`config.mk`:
```
export PLATFORM = asap7
export DESIGN_NAME = census_disparity_wta
export DESIGN_NICKNAME = d
export VERILOG_FILES = /design/src/rtl/census_disparity_wta.sv
export SDC_FILE = /design/constraint.sdc
export NUM_CORES = 1
export LEC_CHECK = 0
export BUFFER_PORTS_ARGS = -buffer_cell BUFx2_ASAP7_75t_R
export CAP_MARGIN = 30
export CORE_MARGIN = 1
export CORE_UTILIZATION = 44
export CORNER = BC
export DETAILED_ROUTE_END_ITERATION = 16
export GPL_TIMING_DRIVEN = 0
export MAX_ROUTING_LAYER = M5
export PLACE_DENSITY = 0.63
export SETUP_SLACK_MARGIN = 15.0
export SLEW_MARGIN = 20
export SYNTH_ARGS = -nofsm -noshare
export SYNTH_HDL_FRONTEND = slang
export SYNTH_SLANG_ARGS = --single-unit
```
`constraint.sdc`:
```
# times in ps, capacitances in fF
create_clock -name clk -period 1470 [get_ports clk]
set_input_delay 147 -clock clk [delete_from_list [all_inputs] [get_ports clk]]
set_output_delay 147 -clock clk [all_outputs]
set_load 1 [all_outputs]
```
`src/rtl/census_disparity_wta.sv`:
```
// Census stereo matcher: Hamming cost against MAX_DISP right-image candidates,
// then winner-take-all per left pixel over a two-stage pipeline.
module census_disparity_wta #(
    parameter int CODE_WIDTH = 8,
    parameter int MAX_DISP   = 16,
    parameter int DISP_WIDTH = 4,
    localparam int COST_WIDTH = $clog2(CODE_WIDTH + 1)
) (
    input  logic                  clk,
    input  logic                  rst_n,
    input  logic                  in_valid,
    input  logic                  line_start,
    input  logic [CODE_WIDTH-1:0] left_code,
    input  logic [CODE_WIDTH-1:0] right_code,
    output logic                  out_valid,
    output logic [DISP_WIDTH-1:0] disparity,
    output logic [COST_WIDTH-1:0] min_cost
);

    function automatic logic [COST_WIDTH-1:0] popcount(input logic [CODE_WIDTH-1:0] x);
        logic [COST_WIDTH-1:0] n;
        n = '0;
        for (int i = 0; i < CODE_WIDTH; i++) n = n + COST_WIDTH'(x[i]);
        return n;
    endfunction

    logic [CODE_WIDTH-1:0] hist [MAX_DISP-1];
    logic [DISP_WIDTH-1:0] col;
    logic [DISP_WIDTH-1:0] cur_col;
    logic [CODE_WIDTH-1:0] cand [MAX_DISP];

    logic [COST_WIDTH-1:0] cost_p1 [MAX_DISP];
    logic [MAX_DISP-1:0]   elig_p1;
    logic                  vld_p1;

    logic [DISP_WIDTH-1:0] best_disp;
    logic [COST_WIDTH-1:0] best_cost;

    // Candidate d pairs left column x with right column x-d, taken before the history shifts.
    always_comb begin
        cur_col = line_start ? '0 : col;
        cand[0] = right_code;
        for (int d = 1; d < MAX_DISP; d++) cand[d] = hist[d-1];
    end

    always_ff @(posedge clk or negedge rst_n) begin
        if (!rst_n) begin
            for (int k = 0; k < MAX_DISP - 1; k++) hist[k] <= '0;
            col <= '0;
        end else if (in_valid) begin
            hist[0] <= right_code;
            for (int k = 1; k < MAX_DISP - 1; k++) hist[k] <= hist[k-1];
            if (line_start)
                col <= DISP_WIDTH'(1);
            else if (col != DISP_WIDTH'(MAX_DISP - 1))
                col <= col + DISP_WIDTH'(1);
        end
    end

    // ---- stage p1: per-candidate Hamming cost and eligibility ----
    always_ff @(posedge clk) begin
        if (in_valid) begin
            for (int d = 0; d < MAX_DISP; d++) begin
                cost_p1[d] <= popcount(left_code ^ cand[d]);
                elig_p1[d] <= (DISP_WIDTH'(d) <= cur_col);
            end
        end
    end

    always_ff @(posedge clk or negedge rst_n) begin
        if (!rst_n) vld_p1 <= 1'b0;
        else        vld_p1 <= in_valid;
    end

    // Strict less-than keeps the smallest disparity on ties; d=0 is always eligible.
    always_comb begin
        best_disp = '0;
        best_cost = cost_p1[0];
        for (int d = 1; d < MAX_DISP; d++) begin
            if (elig_p1[d] && (cost_p1[d] < best_cost)) begin
                best_disp = DISP_WIDTH'(d);
                best_cost = cost_p1[d];
            end
        end
    end

    // ---- stage p2: registered winner ----
    always_ff @(posedge clk or negedge rst_n) begin
        if (!rst_n) begin
            out_valid <= 1'b0;
            disparity <= '0;
            min_cost  <= '0;
        end else begin
            out_valid <= vld_p1;
            if (vld_p1) begin
                disparity <= best_disp;
                min_cost  <= best_cost;
            end
        end
    end

endmodule
```
Word level (Yosys, flattened, before mapping)
Memory sizes are Yosys's and may differ from the RTL's.
Cells that the tools add are included.
{ "totals": {"reg_bits": 149, "mem_bits_rw": 64, "mem_count": 1} }
{ "op_classes": {"n_addsub": 113, "magnitude_cmp": 30, "n_eq_ne": 1, "n_mux": 35, "bitwise": 16, "reduce_logical": 17} }
{ "memory_table": {"columns": ["memory", "depth", "word_bits", "rd", "rd_ports_with_merged_regs", "wr", "line", "source"], "rows": [
  ["cost_p1", 16, 4, 16, 0, 16, "32", "logic [COST_WIDTH-1:0] cost_p1 [MAX_DISP];"]
]} }
{ "ops": {"columns": ["cell", "count"], "rows": [
  ["$add A4 B1 Y4", 64],
  ["$xor A8 B8 Y8", 16],
  ["$mux W4", 30],
  ["$add A3 B1 Y4", 16],
  ["$lt A4 B4 Y1", 15],
  ["$add A2 B1 Y3", 16],
  ["$add A1 B1 Y2", 16],
  ["$le A4 B4 Y1 const A", 8],
  ["$le A3 B4 Y1 const A", 4],
  ["$logic_and A1 B1 Y1", 15],
  ["$le A2 B4 Y1 const A", 2],
  ["$add A4 B1 Y4 const B", 1],
  ["$le A1 B4 Y1 const A", 1],
  ["$mux W2", 2],
  ["$ne A4 B4 Y1 const B", 1],
  ["$mux W1", 3],
  ["$reduce_and A2 Y1", 1],
  ["$reduce_bool A2 Y1", 1]
]} }

Logic depth before layout (Yosys ltp)
Gate-level depths: netlist (run 1).
An unclocked memory read counts as a cell.
{ "depth": {"depth_word": 46, "ltp_mapped": 49, "ltp_nobuf": 45} }

Worst setup path after synthesis (run 1)
Ideal clock, no wire load.
{ "synth_path": {"path_type": "register to register", "startpoint": "mem cost_p1[0][7] in the netlist's numbering", "endpoint": "reg disparity[0]", "setup_time_ps": 14.7, "arrival_ps": 1144.0, "setup_slack_ps": 311.3, "path_stages_with_launch": 50, "n_path_buf": 4, "synth_period_minus_slack_ps": 1158.7, "path_cell_list": "DFFHQNx1 > XNOR2x2 > NAND2x1 > OR3x1 > OA211x2 > AO221x1 > OA22x2 > NAND3x1 > AOI211x1 > OA21x2 > OA33x2 > OA211x2 > BUFx6f > OAI21x1 > AO33x2 > AOI221x1 > OA211x2 > OR4x1 > [... 14 more ...] > AO211x2 > OR3x1 > OA211x2 > BUFx6f > OA22x2 > OR4x1 > AO21x1 > NAND2x1 > AO32x1 > OR3x1 > AO31x2 > AO21x2 > AOI21x1 > BUFx6f > OAI21x1 > AO221x1 > AND3x2 > OA22x2"} }
{ "synth_lines": {"columns": ["item", "line", "source"], "rows": [
  ["from (decl)", "32", null],
  ["to (signal assigned)", "96", "disparity <= best_disp;"],
  ["to (decl)", "16", "output logic [DISP_WIDTH-1:0] disparity,"]
]} }

==> results.py, run 1 <==
metrics = {
    "run_status": {
        "status": "finished clean",
    },
    "clocking": {
        "worstSkewPairLatency_ps": 65,
        "clkTransAtPathRegs_ps": 13,
        "cts_sinks": 213,
        "cts_buffer_depth": 3,
        "cts-root-buf": "BUFx8",
        "postCtsSetupRepairBufs": 0,
        "cts-resized-gates": 0,
        "numCtsBuffers": 14,
        "cts_tree": "done",
        "cts_max_level": 1,
        "cts_hold_buffers": 0,
    },
    "synth": {
        "ys.flop_type": "DFFASRHQNx1",
        "ys_async_sr_fraction": 0.629,
        "synth-seq-cells": 213,
        "synth_area_um2": 222,
        "seq_area_frac_synth": 0.333,
        "synth_cells": 1640,
        "synth.distinct_cells": 48,
        "ys_warn_count": 1,
        "syn_area_per_cell_um2": 0.135,
    },
    "floorplanning": {
        "die_x_um": 24.4,
        "core_region_area_um2": 496,
        "initial_core_util": 0.447,
        "die_h_um": 24.4,
        "ios": 29,
        "rows": 82,
        "die_area_um2": 598,
    },
    "final_layout": {
        "multi_input_area_um2": 132,
        "final_cells": 1982,
        "syn_to_final_growth_pct": 8.31,
        "layout.nets": 1889,
        "nFillCells": 2568,
        "final-seq-area_um2": 73.8,
        "antennaDiodeCount": 0,
        "drive_gt1_frac": 0.327,
    },
    "placement": {
        "routabilityCongestion": 0.597,
        "dp.cells": 1958,
        "hpwl_mm": 3.54,
        "numPortBuffers": 19,
    },
    "drt": {
        "detail-route-antenna-nets": 0,
        "wl_m3_mm": 2.27,
        "routedWlPerCell_um": 2.23,
        "wl_mm": 4.42,
        "firstDrtPassIters": 4,
        "wl_m2_mm": 1.84,
        "viasPerCell": 7.28,
        "wl_m4_um": 244,
        "drt-initial-drc-count": 231,
        "vias": 14400,
        "route.detailed.drc": 0,
    },
    "timing": {
        "fin_crit_ps": 1227,
        "setup_viol": 0,
        "finClkSkew_ps": 5.49,
        "finalSetupTns_ps": 0,
        "tightest_slew_ps": 106,
        "fin_crit_sh": 0.835,
        "rsz0062_at_grt": "false",
        "timing.hold.ws_ps": 35.3,
        "slew_violations": 0,
        "hold_viol": 0,
        "relSlewSlack": 0.668,
        "fmax_mhz": 815,
    },
    "setup_path": {
        "critPathMaxStageDelay_ps": 53,
        "crit_arrival_ps": 1277,
        "path_buf_inv": 4,
        "critPathCaptureType": "flop",
        "start_kind": "flop",
        "cp_max_fo": 10,
        "cp_slowest_cell": "DFFHQNx1",
        "worstSetupPathType": "reg -> reg",
        "cp_top_family": "compound AO/OA/AOI/OAI gates",
        "required_ps": 1519,
    },
    "global_routing": {
        "grt_first_pass_wirelength_mm": 6.92,
        "grt-ovfl-total": 0,
        "grt_pass1_vias": 13100,
        "grt_max_degree": 55,
        "grtUsageTotal": 0.118,
    },
    "power_and_ir_drop": {
        "ir_worst_vdd_uv": 1790,
        "leakage_uw": 0.144,
        "powerDensity_nw_per_um2": 6300,
    },
    "run": {
        "max_cap_violations": 0,
    },
    "worst_hold_path": {
        "hold_path_class": "reg -> reg",
    },
}
==> cell usage in the layout, fill, tap and decap left out, types with 3 or more instances in the layout <==
cell type	Yosys	layout
OR2x2	16	16
BUFx3	3	3
AOI21x1	29	29
AO32x1	3	3
AOI22x1	3	3
AND4x1	8	8
OR3x1	41	41
AOI211x1	11	11
AND3x1	48	48
FAx1	59	59
DFFASRHQNx1	134	134
AO21x1	126	126
AO31x2	3	3
NOR3x1	12	12
AND2x2	33	33
BUFx2	71	92
OR4x1	11	11
AO211x2	13	13
OR5x1	5	5
BUFx8	0	4
OA211x2	31	31
INVx1	221	221
OA31x2	5	5
OA21x2	166	166
NAND2x1	182	182
OAI22x1	11	11
DFFHQNx1	79	79
MAJx2	13	13
BUFx16f	0	13
NOR2x1	59	59
BUFx6f	4	4
XOR2x2	37	37
OAI21x1	30	30
AOI221x1	5	5
NAND3x1	4	4
AO221x1	7	7
OA22x2	10	10
TIEHIx1	1	134
XNOR2x2	132	132
==> cell families (layout without fill, tap and decap cells) <==
family / count (synthesis) / after routing / share of synthesized area
buf+inv: 300 / 345 / 0.0710
fa+ha+maj: 72 / 72 / 0.0620
other cells: 1 / 134 / 0.000197
xor+xnor: 169 / 169 / 0.122
flops: 213 / 213 / 0.333
simple gates: 424 / 424 / 0.176
compound gates: 461 / 461 / 0.235
==> worst reg2reg max path, delay by kind of cell (launching register included) <==
kind | cells | stage delay [ps]
and+or+nand+nor | 18 | 423
AOI/OAI and AO/OA | 25 | 632
xor gates and xnor gates | 1 | 29
DFF | 1 | 53
buffers and inverters | 4 | 75
==> metal layers <==
layer  global-route usage  share of wire
M7                      -              0
M6                      -              0
M5                 0.0118          0.014
M4                0.00891          0.055
M3                  0.192           0.51
M2                  0.223           0.42
==> Yosys cell counts, drive strengths merged, types with 5 or more instances <==
cell / count / area, µm²
AND2: 33 / 2.89
OA21: 166 / 16.9
BUF: 78 / 6.02
OR5: 5 / 0.583
INV: 222 / 9.72
AOI211: 11 / 1.92
DFFASRHQN: 134 / 50.8
OA31: 5 / 1.09
AND4: 8 / 0.816
AO21: 128 / 11.2
DFFHQN: 79 / 23.0
XNOR2: 132 / 21.2
AO221: 7 / 1.02
XOR2: 37 / 5.93
OAI21: 30 / 3.50
OR2: 16 / 1.40
OR3: 42 / 3.69
MAJ: 13 / 1.71
OA211: 31 / 3.62
AOI221: 5 / 1.02
NAND2: 183 / 16.1
OAI22: 11 / 1.60
NOR3: 12 / 1.92
AOI21: 29 / 3.38
AND3: 49 / 4.30
OR4: 12 / 1.24
NOR2: 59 / 5.16
AO211: 13 / 3.03
FA: 59 / 12.0
OA22: 10 / 1.46
==> worst paths after layout <==
check	startpoint	to	cells after the start	slack [ps]
worst min-delay path	elig_p1[11]$_DFFE_PP_	elig_p1[11]$_DFFE_PP_	1	35
worst max-delay path	cost_p1[0][7]$_DFFE_PP_	disparity[1]$_DFFE_PN0P_	48	243
worst min register to register	elig_p1[11]$_DFFE_PP_	elig_p1[11]$_DFFE_PP_	1	35
max in group asynchronous	rst_n	cand[115]$_DFFE_PN0P_	2	1303
worst max register to register	cost_p1[0][7]$_DFFE_PP_	disparity[1]$_DFFE_PN0P_	48	243
min in group asynchronous	rst_n	cand[11]$_DFFE_PN0P_	1	89
==> flip-flops by register name, indices dropped and copies added, names as in the netlist <==
name	flops
cand	120
cost_p1	64
elig_p1	15
col	4
disparity	4
min_cost	4
out_valid	1
vld_p1	1
==> final cells by class <==
| class | count | share of cell area |
|---|---|---|
| multi-input cells | 1126 | 0.550 |
| flip-flops and latches | 213 | 0.308 |
| well taps | 164 | 0.0199 |
| plain buffers | 78 | 0.0251 |
| repair buffers | 21 | 0.00856 |
| clock inverters | 5 | 0.00504 |
| clock buffers | 19 | 0.0190 |
| tie cells | 134 | 0.0244 |
| inverters | 222 | 0.0405 |
==> power breakdown <==
group	total, µW	internal (µW)	switching [µW]	leakage [µW]
combinational	981	492	489	0.110
clock	174	89.2	85.2	0.00503
sequential	358	298	60.5	0.0290
==> metrics by stage <==
step	worst slack, ps	cell area (µm²)	util	power [µW]
final	243	240	0.484	1510
after global routing	210	240	0.484	1570
after CTS	249	240	0.484	1520
after detailed placement	255	234	0.472	1340
after global placement	255	234	0.471	1330
after floorplan	311	227	-	1250
Power figures use the tool's default switching activity.
==> run 2: changes to the inputs <==
--- a/config.mk
+++ b/config.mk
@@ -5,6 +5,7 @@
 export SDC_FILE = /design/constraint.sdc
 export NUM_CORES = 1
 export LEC_CHECK = 0
+export ABC_AREA = 1
 export BUFFER_PORTS_ARGS = -buffer_cell BUFx2_ASAP7_75t_R
 export CAP_MARGIN = 30
 export CORE_MARGIN = 1
@@ -13,7 +14,7 @@
 export DETAILED_ROUTE_END_ITERATION = 16
 export GPL_TIMING_DRIVEN = 0
 export MAX_ROUTING_LAYER = M5
-export PLACE_DENSITY = 0.63
+export PLACE_DENSITY = 0.65
 export SETUP_SLACK_MARGIN = 15.0
 export SLEW_MARGIN = 20
 export SYNTH_ARGS = -nofsm -noshare
==> constraint.sdc (replaced) <==
# times in ps, capacitances in fF
create_clock -name clk -period 1070 [get_ports clk]
set_input_delay 107 -clock clk [delete_from_list [all_inputs] [get_ports clk]]
set_output_delay 107 -clock clk [all_outputs]
set_load 1 [all_outputs]
==> results.py, run 2 <==
metrics = {
    "placement": {
        "dp_slack_ps": -461,
        "dp.cells": 2420,
        "routabilityCongestion": 0.640,
        "hpwl_mm": 4.05,
        "numPortBuffers": 19,
    },
    "setup_path": {
        "r2r_start": "cost_p1[0][2]$_DFFE_PP_",
        "start_kind": "flop",
        "cp_slowest_cell": "DFFHQNx1",
        "cp_max_fo": 7,
        "critPathMostFrequentCell": "AOI21x1",
        "critPathCaptureType": "flop",
        "ff2ff_setup_slack_ps": -279,
        "crit_arrival_ps": 1396,
        "required_ps": 1117,
        "critPathMaxStageDelay_ps": 40,
        "worstSetupPathType": "reg -> reg",
        "startpoint": "cost_p1[0][2]$_DFFE_PP_",
    },
    "drt": {
        "vias": 17400,
        "drt-initial-drc-count": 341,
        "wl_mm": 5.16,
        "firstDrtPassIters": 4,
        "viasPerCell": 6.76,
        "routedWlPerCell_um": 2.00,
        "route.detailed.drc": 0,
        "detail-route-antenna-nets": 0,
    },
    "global_routing": {
        "grt_pass1_vias": 16200,
        "m4_usage": 0.0107,
        "grt-ovfl-total": 0,
        "use_m3": 0.195,
        "grt_max_degree": 48,
        "grtUsagem2": 0.233,
        "grtUsageTotal": 0.121,
        "grt_first_pass_wirelength_mm": 8.25,
        "grt_busiest_layer": "M2",
    },
    "final_layout": {
        "drive_gt1_frac": 0.254,
        "layout_commonest_cell": "NOR2x1",
        "layout.nets": 2474,
        "nFillCells": 2894,
        "final_cells": 2577,
        "largest_reg_flops": 120,
        "antennaDiodeCount": 0,
        "multi_input_area_um2": 162,
        "fin_util": 0.510,
        "final_cell_mix": "NOR2x1, INVx1, NAND2x1",
        "syn_to_final_growth_pct": 14.8,
        "final-seq-area_um2": 73.9,
    },
    "timing": {
        "finClkSkew_ps": 7.23,
        "relSlewSlack": 0.543,
        "slew_violations": 0,
        "tightest_slew_ps": 146,
        "hold_viol": 0,
        "fin_crit_ps": 1349,
        "worst_slack_ps": -279,
        "rsz0062_at_grt": "true",
        "setup_viol": 8,
        "fin_crit_sh": 1.26,
        "finalSetupTns_ps": -2192,
        "fmax_mhz": 741,
    },
    "clocking": {
        "worstSkewPairLatency_ps": 64,
        "cts_max_level": 1,
        "clkTransAtPathRegs_ps": 15,
        "cts_sinks": 213,
        "numCtsBuffers": 13,
        "cts_hold_buffers": 0,
        "cts_tree": "done",
        "cts_buffer_depth": 3,
        "cts-root-buf": "BUFx8",
    },
    "run": {
        "max_cap_violations": 0,
    },
    "power_and_ir_drop": {
        "powerDensity_nw_per_um2": 8580,
        "switching_share": 0.491,
        "internal-power_uw": 1270,
        "switchingPower_uw": 1220,
        "seq_power_share": 0.179,
        "power_frac_comb": 0.723,
        "power_frac_clock": 0.098,
        "leakage_uw": 0.176,
        "ir_worst_vdd_uv": 2000,
    },
    "floorplanning": {
        "core_region_area_um2": 568,
        "rows": 88,
        "ios": 29,
        "die_area_um2": 674,
        "initial_core_util": 0.444,
        "die_h_um": 26.0,
        "die_x_um": 26.0,
    },
    "synth": {
        "ys_async_sr_fraction": 0.629,
        "seq_area_frac_synth": 0.292,
        "synth.distinct_cells": 29,
        "ys_top_cells_by_count": "NOR2x1, INVx1, NAND2x1",
        "synth-seq-cells": 213,
        "syn_area_per_cell_um2": 0.121,
        "synthTopCellsByArea": "DFFASRHQNx1, NOR2x1, NAND2x1, DFFHQNx1, XNOR2x2",
        "ys.flop_type": "DFFASRHQNx1",
        "synth_area_um2": 253,
        "yosysTopAreaCell": "DFFASRHQNx1",
        "ys_warn_count": 1,
        "synth_cells": 2090,
        "yosysMostFrequentCell": "NOR2x1",
        "yosysTopAreaCellShare": 0.201,
    },
    "worst_hold_path": {
        "hp-start": "elig_p1[2]$_DFFE_PP_",
        "hold_path_class": "reg -> reg",
    },
    "run_status": {
        "status": "complete, but fails checks",
        "violations": "setup timing",
    },
}
-- run 2: changes by cell type in the layout (fill, tap and decap cells not counted), sizes merged, moves of 36 or more --
| cell | before | now |
|---|---|---|
| AND3 | 49 | 13 |
| OAI21 | 30 | 139 |
| BUF | 118 | 275 |
| INV | 224 | 316 |
| OR3 | 42 | 1 |
| AOI21 | 29 | 147 |
| OA21 | 166 | 47 |
| AO21 | 128 | 176 |
| NAND2 | 183 | 299 |
| NOR2 | 59 | 362 |
-- run 2: per-layer routing --
layer | vias up | wire length, µm
M7 | - | 0
M3 | 683 | 2600
M2 | 9898 | 2150
M1 | 6794 | -
M5 | 0 | 90
M6 | 0 | 0
M4 | 54 | 318
-- run 2: cell type report --
type | count | area share
Buffer | 99 | 0.0288
Clock buffer | 19 | 0.0176
Clock inverter | 2 | 0.000754
Inverter | 314 | 0.0479
Multi-Input combinational cell | 1463 | 0.560
Sequential cell | 213 | 0.255
Tap cell | 176 | 0.0177
Tie cell | 134 | 0.0202
Timing Repair Buffer | 157 | 0.0521
-- run 2: final timing paths --
kind,to,cells after the start
max,min_cost[2]$_DFFE_PN0P_,89
min,elig_p1[2]$_DFFE_PP_,1
max reg2reg,min_cost[2]$_DFFE_PN0P_,89
min reg2reg,elig_p1[2]$_DFFE_PP_,1
max in group asynchronous,cand[101]$_DFFE_PN0P_,2
min in group asynchronous,disparity[0]$_DFFE_PN0P_,1
-- run 2: worst max-delay path: cells and delay by family, from the launching register on --
family / cells / cell delay (ps)
xor+xnor: 2 / 57
compound gates: 37 / 510
buf+inv: 21 / 352
flops: 1 / 40
simple gates: 29 / 338
-- run 2: cell families after synthesis --
logic type	share of synthesized area
adders and majority gates	0.0477
AOI/OAI and AO/OA	0.219
other	0.000173
DFF	0.292
and+or+nand+nor	0.261
buffers and inverters	0.0855
xor gates and xnor gates	0.0946
-- run 2: timing repair --
action | CTS | global route
setup buffers | 102 | 21
resized for setup | 91 | 20
setup endpoints to repair | 8 | 8
pin swaps | 142 | 96
hold endpoints to repair | 0 | 0
cloned | 11 | 2
-- run 2: power groups by stage --
stage | Combinational [µW] | Sequential, µW | Clock [µW]
floorplan | 1500 | 444 | 0
global placement | 1610 | 451 | 0
detailed placement | 1630 | 451 | 0
CTS | 1770 | 445 | 247
global route | 1890 | 449 | 256
finish | 1800 | 445 | 245
-- run 2: per-stage QoR --
stage	area [µm²]	power (µW)	hold slack, ps
6_report	290	2490	37.1
5_1_grt	290	2590	38.2
4_1_cts	287	2460	37.0
3_5_place_dp	267	2080	36.8
3_3_place_gp	266	2060	36.5
2_1_floorplan	259	1940	35.3
==> run 3: changes to the inputs <==
--- a/config.mk
+++ b/config.mk
@@ -15,6 +15,7 @@
 export GPL_TIMING_DRIVEN = 0
 export MAX_ROUTING_LAYER = M5
 export PLACE_DENSITY = 0.65
+export RECOVER_POWER = 25
 export SETUP_SLACK_MARGIN = 15.0
 export SLEW_MARGIN = 20
 export SYNTH_ARGS = -nofsm -noshare
==> results.py, run 3 (synthesis gave the netlist of run 2 again) <==
metrics = {
    "run_status": {
        "status": "complete, but fails checks",
        "violations": "setup timing",
    },
    "setup_path": {
        "crit_arrival_ps": 1394,
        "critPathMostFrequentCell": "AOI21x1",
        "start_kind": "flop",
        "critPathMaxStageDelay_ps": 40,
        "cp_max_fo": 7,
        "required_ps": 1118,
        "cp_top_family": "compound AO/OA/AOI/OAI gates",
        "r2r_start": "cost_p1[0][2]$_DFFE_PP_",
        "regToRegEndpoint": "min_cost[2]$_DFFE_PN0P_",
        "critPathCaptureType": "flop",
        "path_buf_inv": 21,
        "cp_slowest_cell": "DFFHQNx1",
        "worstSetupPathType": "reg -> reg",
        "reg2reg_depth": 89,
        "ff2ff_setup_slack_ps": -276,
    },
    "power_and_ir_drop": {
        "powerDensity_nw_per_um2": 8600,
        "leakage_uw": 0.175,
        "ir_worst_vdd_uv": 2000,
    },
    "timing": {
        "worst_slack_ps": -276,
        "finClkSkew_ps": 7.31,
        "relSlewSlack": 0.407,
        "finalSetupTns_ps": -2175,
        "fin_crit_ps": 1346,
        "rsz0062_at_grt": "true",
        "hold_viol": 0,
        "slew_violations": 0,
        "fin_crit_sh": 1.26,
        "fmax_mhz": 743,
        "tightest_slew_ps": 190,
        "timing.hold.ws_ps": 37.0,
        "setup_viol": 8,
    },
    "global_routing": {
        "grtUsageTotal": 0.121,
        "grt_first_pass_wirelength_mm": 8.25,
        "grt_max_degree": 48,
        "grt_pass1_vias": 16200,
        "grt-ovfl-total": 0,
    },
    "drt": {
        "route.detailed.drc": 0,
        "viasPerCell": 6.75,
        "routedWlPerCell_um": 2.00,
        "wl_m3_mm": 2.62,
        "vias": 17400,
        "wl_m4_um": 305,
        "wl_mm": 5.16,
        "detail-route-antenna-nets": 0,
        "firstDrtPassIters": 4,
        "wl_m2_mm": 2.16,
        "maxUsedRoutingLayer": "M5",
        "drt-initial-drc-count": 305,
    },
    "final_layout": {
        "layout.nets": 2474,
        "antennaDiodeCount": 0,
        "final_cell_mix": "NOR2x1, INVx1, NAND2x1",
        "layout_commonest_cell": "NOR2x1",
        "nFillCells": 2901,
        "multi_input_area_um2": 162,
        "final_area_um2": 290,
        "largest_reg_flops": 120,
        "syn_to_final_growth_pct": 14.6,
        "final-seq-area_um2": 73.9,
        "drive_gt1_frac": 0.254,
    },
    "placement": {
        "dp_slack_ps": -461,
        "numPortBuffers": 19,
        "placedInstanceArea_um2": 267,
        "routabilityCongestion": 0.640,
        "hpwl_mm": 4.05,
    },
    "floorplanning": {
        "core_region_area_um2": 568,
        "die_h_um": 26.0,
        "die_x_um": 26.0,
        "die_area_um2": 674,
        "rows": 88,
        "initial_core_util": 0.444,
        "ios": 29,
    },
    "clocking": {
        "cts_tree": "done",
        "clkTransAtPathRegs_ps": 15,
        "worstSkewPairLatency_ps": 64,
        "cts_max_level": 1,
        "cts_buffer_depth": 3,
        "cts-root-buf": "BUFx8",
        "numCtsBuffers": 13,
        "cts_sinks": 213,
    },
    "worst_hold_path": {
        "hp-start": "elig_p1[2]$_DFFE_PP_",
        "hold_depth": 1,
        "hold_path_end": "elig_p1[2]$_DFFE_PP_",
        "hold_path_class": "reg -> reg",
    },
    "run": {
        "max_cap_violations": 0,
    },
}
-- run 3: cell count changes in the layout (fill, tap and decap cells not counted) --
cell     change
BUFx16f      -2
BUFx2        +3
BUFx4        -1
-- run 3: final cells by class --
class	count	area share
multi-input combinational	1463	0.561
timing repair buffer	157	0.0504
tie	134	0.0202
inverter	314	0.0479
clock inverter	2	0.000755
tap	176	0.0177
sequential	213	0.255
buffer	99	0.0289
clock buffer	19	0.0177
-- run 3: worst max path at each step --
stage | depth (start not counted) | to | start
4_1_cts | 88 | min_cost[0]$_DFFE_PN0P_ | cost_p1[0][3]$_DFFE_PP_
3_5_place_dp | 75 | disparity[3]$_DFFE_PN0P_ | cost_p1[0][2]$_DFFE_PP_
5_1_grt | 88 | min_cost[2]$_DFFE_PN0P_ | cost_p1[0][2]$_DFFE_PP_
6_report | 89 | min_cost[2]$_DFFE_PN0P_ | cost_p1[0][2]$_DFFE_PP_
2_1_floorplan | 78 | min_cost[0]$_DFFE_PN0P_ | cost_p1[0][6]$_DFFE_PP_
3_3_place_gp | 76 | min_cost[2]$_DFFE_PN0P_ | cost_p1[0][6]$_DFFE_PP_
-- run 3: repair_timing --
item,4_1_cts,5_1_grt
setup endpoints to repair,8,8
cloned,11,2
resized for setup,91,20
hold buffers,0,0
pin swaps,142,96
setup buffers,102,21
-- run 3: power by group --
group	total (µW)	internal, µW	switching [µW]
logic	1800	751	1050
registers	445	378	67.1
clock network	245	136	109
total	2490	1270	1220
-- run 3: worst register-to-register path: cells and delay by family, from the launching register on --
| kind | cells | stage delay [ps] |
|---|---|---|
| compound gates | 37 | 520 |
| xor+xnor | 2 | 59 |
| buf+inv | 21 | 356 |
| flops | 1 | 40 |
| simple gates | 29 | 356 |
-- run 3: per-layer routing --
layer / GRT usage / vias to the layer above
M7: - / -
M6: - / 0
M5: 0.0111 / 0
M4: 0.0107 / 50
M3: 0.195 / 640
M2: 0.233 / 9919
M1: - / 6794
-- run 3: per-stage QoR --
step	cells	total power [µW]	utilization
3_5_place_dp	2420	2080	0.469
3_3_place_gp	2418	2060	0.468
5_1_grt	2577	2590	0.509
2_1_floorplan	2223	1940	-
6_report	2577	2490	0.509
4_1_cts	2554	2460	0.505
